==> config.mk <==
export PLATFORM = asap7
export DESIGN_NAME = serial_adder
export DESIGN_NICKNAME = d
export VERILOG_FILES = /design/src/rtl/serial_adder.sv
export SDC_FILE = /design/constraint.sdc
export NUM_CORES = 1
export LEC_CHECK = 0
export ABC_CLOCK_PERIOD_IN_PS = 244
export BUFFER_PORTS_ARGS = -buffer_cell BUFx2_ASAP7_75t_R
export CORE_AREA = 2.5 2.5 8.2 8.4
export CORNER = BC
export CTS_CLUSTER_DIAMETER = 25
export DETAILED_ROUTE_END_ITERATION = 12
export DIE_AREA = 0 0 10.7 10.9
export MAX_ROUTING_LAYER = M5
export PLACE_DENSITY_LB_ADDON = 0.2
export SLEW_MARGIN = 20
export SYNTH_ARGS = -nofsm -noshare
export SYNTH_HDL_FRONTEND = slang
export SYNTH_SLANG_ARGS = --single-unit
==> constraint.sdc <==
# times in ps, capacitances in fF
create_clock -name clk -period 244 [get_ports clk]
set_input_delay 48.8 -clock clk [delete_from_list [all_inputs] [get_ports clk]]
set_output_delay 48.8 -clock clk [all_outputs]
set_load 2 [all_outputs]
==> src/rtl/serial_adder.sv <==
// Bit-serial adder, LSB first: one full-adder cell plus a carry flip-flop
// produce a WIDTH-bit sum and carry-out in WIDTH cycles after an accepted start.
module serial_adder #(
  parameter int WIDTH = 5
) (
  input  logic             clk,
  input  logic             reset,
  input  logic             start,
  input  logic [WIDTH-1:0] x,
  input  logic [WIDTH-1:0] y,
  input  logic             carry_in,
  output logic             busy,
  output logic             done,
  output logic [WIDTH-1:0] sum,
  output logic             carry_out
);

  localparam int CNT_W = (WIDTH > 1) ? $clog2(WIDTH) : 1;
  localparam logic [CNT_W-1:0] LAST = CNT_W'(WIDTH - 1);

  typedef enum logic [1:0] {
    IDLE  = 2'd0,
    SHIFT = 2'd1,
    DONE  = 2'd2
  } state_t;

  state_t state, next_state;

  logic [WIDTH-1:0] a, b, partial;
  logic             c;
  logic [CNT_W-1:0] cnt;

  logic bit_sum, bit_carry, accept, last_bit;

  // The single full-adder cell, fed by the LSBs of the shift registers.
  assign bit_sum   = a[0] ^ b[0] ^ c;
  assign bit_carry = (a[0] & b[0]) | (c & (a[0] ^ b[0]));

  // A request is honoured only when no addition is running; DONE accepts
  // back-to-back so throughput is one operation per WIDTH+1 cycles.
  assign accept   = start && (state != SHIFT);
  assign last_bit = (state == SHIFT) && (cnt == LAST);

  always_ff @(posedge clk) begin
    // NOTE: sequential state uses non-blocking assignments so every flop
    // samples pre-edge values regardless of statement order.
    if (reset) state <= IDLE;
    else       state <= next_state;
  end

  always_comb begin
    // NOTE: defaults first so no path through the case leaves next_state
    // unassigned, which would infer a latch.
    next_state = state;
    case (state)
      IDLE:    if (accept) next_state = SHIFT;
      SHIFT:   if (last_bit) next_state = DONE;
      DONE:    next_state = accept ? SHIFT : IDLE;
      default: next_state = IDLE;
    endcase
  end

  always_ff @(posedge clk) begin
    if (reset) begin
      a         <= '0;
      b         <= '0;
      c         <= 1'b0;
      cnt       <= '0;
      partial   <= '0;
      sum       <= '0;
      carry_out <= 1'b0;
    end else if (accept) begin
      a       <= x;
      b       <= y;
      c       <= carry_in;
      cnt     <= '0;
      partial <= '0;
    end else if (state == SHIFT) begin
      a       <= a >> 1;
      b       <= b >> 1;
      c       <= bit_carry;
      cnt     <= cnt + CNT_W'(1);
      partial <= {bit_sum, partial[WIDTH-1:1]};
      // Result registers move only here, so they hold through the next SHIFT.
      if (last_bit) begin
        sum       <= {bit_sum, partial[WIDTH-1:1]};
        carry_out <= bit_carry;
      end
    end
  end

  assign busy = (state == SHIFT);
  assign done = (state == DONE);

endmodule

==> metrics.md, run 1 <==
| Metric | Value |
|---|---|
| Synth Instances | 146 |
| Seq/Total Area, Yosys | between 30% and 40% |
| CTS tree | built |
| CP Buf/Inv Count | 2 |
| Full die area | 117 µm² |
| Worst hold path class | input port to flip-flop |
| Crit path cell chain | INVx3 -> AND2x2 -> BUFx2 |
| Power, Total | 313 µW |
| Worst IR Drop VDD | 8.01 mV |
| IO Pins | 22 |
| Final WL | about 340 µm |
| Register Area | 7.58 µm² |
| Max cap viols | 0 |
| Initial core utilization | 59.7% |
| Yosys top cell area share | 39.9% |
| Startpoint Class | flip-flop |
| R2r endpoint | cnt[0] |
| Hold buffer count at CTS | 0 |
| Hold endpoint | c |
| Row Count | 21 |
| Setup total negative slack | 0 ps |
| Crit path from | state[1] |
| Share of cells above drive strength 1 | 31.5% |
| Final nets | about 180 |
| Die Wd | approximately 11 µm |
| Largest net degree at the start of global routing | 23 |
| CP arrival | 160 ps |
| RSZ-0062 raised after global routing | no |
| Yosys top cell by area | DFFHQNx1 |
| Critical setup path kind | flip-flop to output port |
| Global-route wire length before repair | 552 µm |
| Die Height | 10.9 µm |
| Final ANT Viol Nets | 0 |
| Synth Register Bits | 26 |
| Overall global routing resource usage | 4.64% |
| Syn. warnings | 1 |
| Leak | 11.5 nW |
| Syn Area/Cell | 0.130 µm² |
| Core box area | 31.8 µm² |
| GRT overflow | 0 |
| Fin. max-slew vios | 0 |
| M3 wire length | 162 µm |
| CTS sink cnt | 26 |
| # resized after CTS | 0 |
| Per-cell routed wire length | 1.66 µm |
| Post-CTS setup buffers | 0 |
| WHS Path Cells | 2 |
| Top delay family on crit path | flip-flops |
| Mapped cell area | 19.0 µm² |
| Number of diodes | 0 |
| Vias in the first global route | 1208 |
| Hold path start | reset |
| Slowest CP cell | DFFHQNx1 |
| Actual slew at the worst max-slew pin | 69.7 ps |
| Area Growth Syn to Fin | 12.0% |
| Detailed Routing Iterations Pass 1 | 4 |
| Status | finished clean |
| F_max | 4.78 GHz |
| FF-to-FF path depth | 4 |
| Clock Latency Late Sink | roughly 38 ps |
| Post-DP HPWL | 249 µm |
| PwrDens | 14700 mW/mm² |
| Endpoints failing hold | 0 |
| Max incr delay on CP | 66 ps |
| H-tree levels | 1 |
| Slew margin rel. | 78.2% |
| CP endpoint kind | output port |
| M2 WL | 135 µm |
| Filler cells | 173 |
| Worst path required time | 195 ps |
| Vias per std cell | ~6.4 |
| Worst r2r src | state[0] |
| CTS Root Cell | BUFx2 |
| Yosys cell types | 25 |
| Post-route minimum period | 209 ps |
| Clock skew | 4.16 ps |
| Footprint of the multi-input gates | 9.03 µm² |
| Final Wtd Congestion | ~0.5 |
| Final Cycle Share | 85.7% |
| Detailed router's first-iteration violation count | 65 |
| Buffers on Ports | 21 |
| Max Used Layer | M5 |
| Worst-path clk slew | 33 ps |
| Ranking of synthesized cells by area | DFFHQNx1 (40%), AOI221x1 (6.4%), AO221x1 (6.1%), OA211x2 (6.1%), INVx1 (6.0%) |
| CTS Buf Count | 3 |
| Post-synth net total | 161 |
| Vias | 1309 |
| Routed M4 length | 26 µm |
| DR DRC count | 0 |
| R2r setup slk | 75 ps |
| Max FO, Critical Path | 10 |
| Max Buffers Root-to-Sink | 2 |
| Final setup violation count | 0 |
| Most frequent cells in the layout | INVx1 (26), DFFHQNx1 (26), BUFx2 (24) |
[worst max path at each step]
stage,depth (start not counted),end
finish,3,done
global route,3,done
CTS,3,done
detailed placement,4,cnt[1]
global placement,4,partial[4]
floorplan,3,busy
[Yosys cell counts]
| library cell | instances |
|---|---|
| AO21x1 | 6 |
| BUFx2 | 7 |
| AOI221x1 | 6 |
| OA211x2 | 10 |
| OR4x1 | 2 |
| AO221x1 | 8 |
| INVx3 | 1 |
| AO31x2 | 1 |
| NAND2x2 | 1 |
| AOI211x1 | 1 |
| OAI21x1 | 2 |
| NAND2x1 | 2 |
| OR3x1 | 6 |
| AND4x1 | 7 |
| BUFx3 | 3 |
| DFFHQNx1 | 26 |
| INVx2 | 2 |
| AND3x1 | 9 |
| AO21x2 | 1 |
| AND2x2 | 4 |
| INVx1 | 26 |
| BUFx6f | 2 |
| OA21x2 | 3 |
| NOR2x1 | 9 |
| FAx1 | 1 |
[state kept, by name, summed over array words and instances, names as in the netlist]
register	flops
state	2
carry_out	1
partial	4
a	5
sum	5
b	5
c	1
cnt	3
[area by class of cell]
class / instances / share of cell area (%)
multi-input cells: 79 / 42.4
clock buffers: 4 / 1.58
well taps: 42 / 5.75
flip-flops and latches: 26 / 35.6
inverters: 29 / 6.23
repair buffers: 24 / 8.42
[kinds of logic after synthesis]
logic type | count (synthesis) | share of synthesized area, %
flops | 26 | 39.9
buf+inv | 41 | 12.6
fa+ha+maj | 1 | 1.07
simple gates | 40 | 19.4
compound gates | 38 | 27.0
[stage by stage]
stage	hold slack (ps)	cells	setup slack (ps)	area, µm²	utilization [%]
global placement	42.2	200	77.6	21.0	65.8
floorplan	40.6	146	94.2	19.0	-
finish	27.5	204	35.0	21.3	66.8
detailed placement	42.3	200	75.3	21.0	65.8
CTS	26.6	204	36.0	21.3	66.8
global route	26.1	204	28.8	21.3	66.8
[report_power, final]
group / internal, mW / leakage (nW) / switching [mW]
Sequential: 0.171 / 4.24 / 0.00797
Combinational: 0.0307 / 7.07 / 0.0274
Clock: 0.0267 / 0.217 / 0.0491
[routing by layer]
layer  GRT usage (%)  vias to the layer above
M5              1.19                        0
M3              6.75                       63
M2              7.93                      693
M6                 -                        0
M4              1.51                       16
M7                 -                        -
M1                 -                      537
(Power assumes the default switching activity.)
==> inputs of run 2 (changes only) <==
Settings changed: REMOVE_ABC_BUFFERS set to 1.
==> metrics.md, run 2 (same netlist as run 1, synthesis figures left out) <==
| Metric | Value |
|---|---|
| Fin. max-slew vios | 0 |
| Vias | 1267 |
| Max Buffers Root-to-Sink | 2 |
| Final setup violation count | 0 |
| Per-cell routed wire length | 1.66 µm |
| Max FO, Critical Path | 12 |
| Sw power | 81.5 µW |
| Buffers on Ports | 21 |
| Final nets | 178 |
| CTS Buf Count | 3 |
| # resized after CTS | 0 |
| Actual slew at the worst max-slew pin | between 70 and 80 ps |
| Gate power share | 19.9% |
| Die Height | roughly 11 µm |
| CP arrival | between 150 and 200 ps |
| Worst-path clk slew | 30 ps |
| H-tree levels | 1 |
| DR DRC count | 0 |
| Worst r2r src | state[1] |
| IO Pins | 22 |
| Crit path from | state[1] |
| Filler cells | 160 |
| Global-route wire length before repair | 557 µm |
| Final Wtd Congestion | 0.489 |
| Endpoints failing hold | 0 |
| Worst IR Drop VDD | 6.95 mV |
| Startpoint Class | flip-flop |
| F_max | roughly 4.3 GHz |
| Placed cell count | 200 |
| Worst hold path class | input port to flip-flop |
| Hold buffer count at CTS | 0 |
| PwrDens | ~14000 mW/mm² |
| Full die area | 117 µm² |
| Seq pwr share | between 50 and 60% |
| GRT overflow | 0 |
| Vias in the first global route | 1259 |
| Most frequent cells in the layout | INVx1 (26), DFFHQNx1 (26), BUFx2 (24) |
| Setup total negative slack | 0 ps |
| Int Power | 218 µW |
| Post-route minimum period | between 200 and 250 ps |
| Core box area | 31.8 µm² |
| Number of diodes | 0 |
| Leak | 11.4 nW |
| Row Count | 21 |
| CTS Root Cell | BUFx2 |
| Post-DP HPWL | approximately 250 µm |
| Final WL | about 340 µm |
| Share of cells above drive strength 1 | 31.1% |
| Post-CTS setup buffers | 0 |
| Largest net degree at the start of global routing | 23 |
| Switching share of power | 27.2% |
| Detailed router's first-iteration violation count | 92 |
| Hold path start | reset |
| Initial core utilization | 59.7% |
| Largest regs | a (5), b (5), sum (5) |
| Final ANT Viol Nets | 0 |
| CTS tree | built |
| Detailed Routing Iterations Pass 1 | 4 |
| CTS sink cnt | 26 |
| Setup WS post-layout | 13.2 ps |
| Placement Setup Slack | 58.1 ps |
| Clock skew | approximately 3.3 ps |
| Die Wd | 10.7 µm |
| CP endpoint kind | output port |
| Overall global routing resource usage | under 10% |
| Vias per std cell | 6.24 |
| Critical setup path kind | flip-flop to output port |
| Power, Total | ~300 µW |
| Final Cycle Share | 94.6% |
| Area Growth Syn to Fin | 11.4% |
| Status | finished clean |
| Worst path required time | 195 ps |
| RSZ-0062 raised after global routing | no |
| Max cap viols | 0 |
| Post-Layout Cell Count | 203 |
| Clock Latency Late Sink | 37 ps |
| Clk pwr share | 21.0% |
| Slew margin rel. | 77.3% |
[run 2: path summary, 6_finish.rpt]
path,slack [ps],endpoint,cells after the start
worst max-delay path,13,busy,3
worst min-delay path,27,c,2
worst max register to register,74,carry_out,3
worst min register to register,44,carry_out,1
[run 2: power groups by stage]
stage	clock, mW	sequential [mW]	combinational (mW)
2_1_floorplan	0	0.184	0.0443
3_3_place_gp	0	0.183	0.0587
3_5_place_dp	0	0.183	0.0595
4_1_cts	0.0644	0.177	0.0596
5_1_grt	0.0682	0.178	0.0627
6_report	0.0630	0.177	0.0597
[run 2: critical path, stage by stage (launching register included)]
cell and delay (ps):
DFFHQNx1 68, NAND2x1 48, INVx1 10, BUFx2 18
[run 2: cell type report]
| type | count | area [µm²] | area share, % |
|---|---|---|---|
| Tap cell | 42 | 1.22 | 5.79 |
| Sequential cell | 26 | 7.58 | 35.8 |
| Inverter | 29 | 1.33 | 6.27 |
| Multi-Input combinational cell | 79 | 9.03 | 42.6 |
| Clock buffer | 3 | 0.219 | 1.03 |
| Timing Repair Buffer | 24 | 1.79 | 8.47 |
[run 2: per-stage QoR]
stage	area, µm²	util [%]	hold slack, ps
CTS	21.2	66.5	26.8
detailed placement	21.0	65.8	42.6
global route	21.2	66.5	27.2
finish	21.2	66.5	27.1
floorplan	17.9	-	40.3
global placement	21.0	65.8	42.1
[run 2: layer usage]
layer,global-route usage (%),routed length [µm]
M2,7.69,135
M3,6.31,149
M4,1.61,29
M5,1.84,21
M6,-,0
M7,-,0
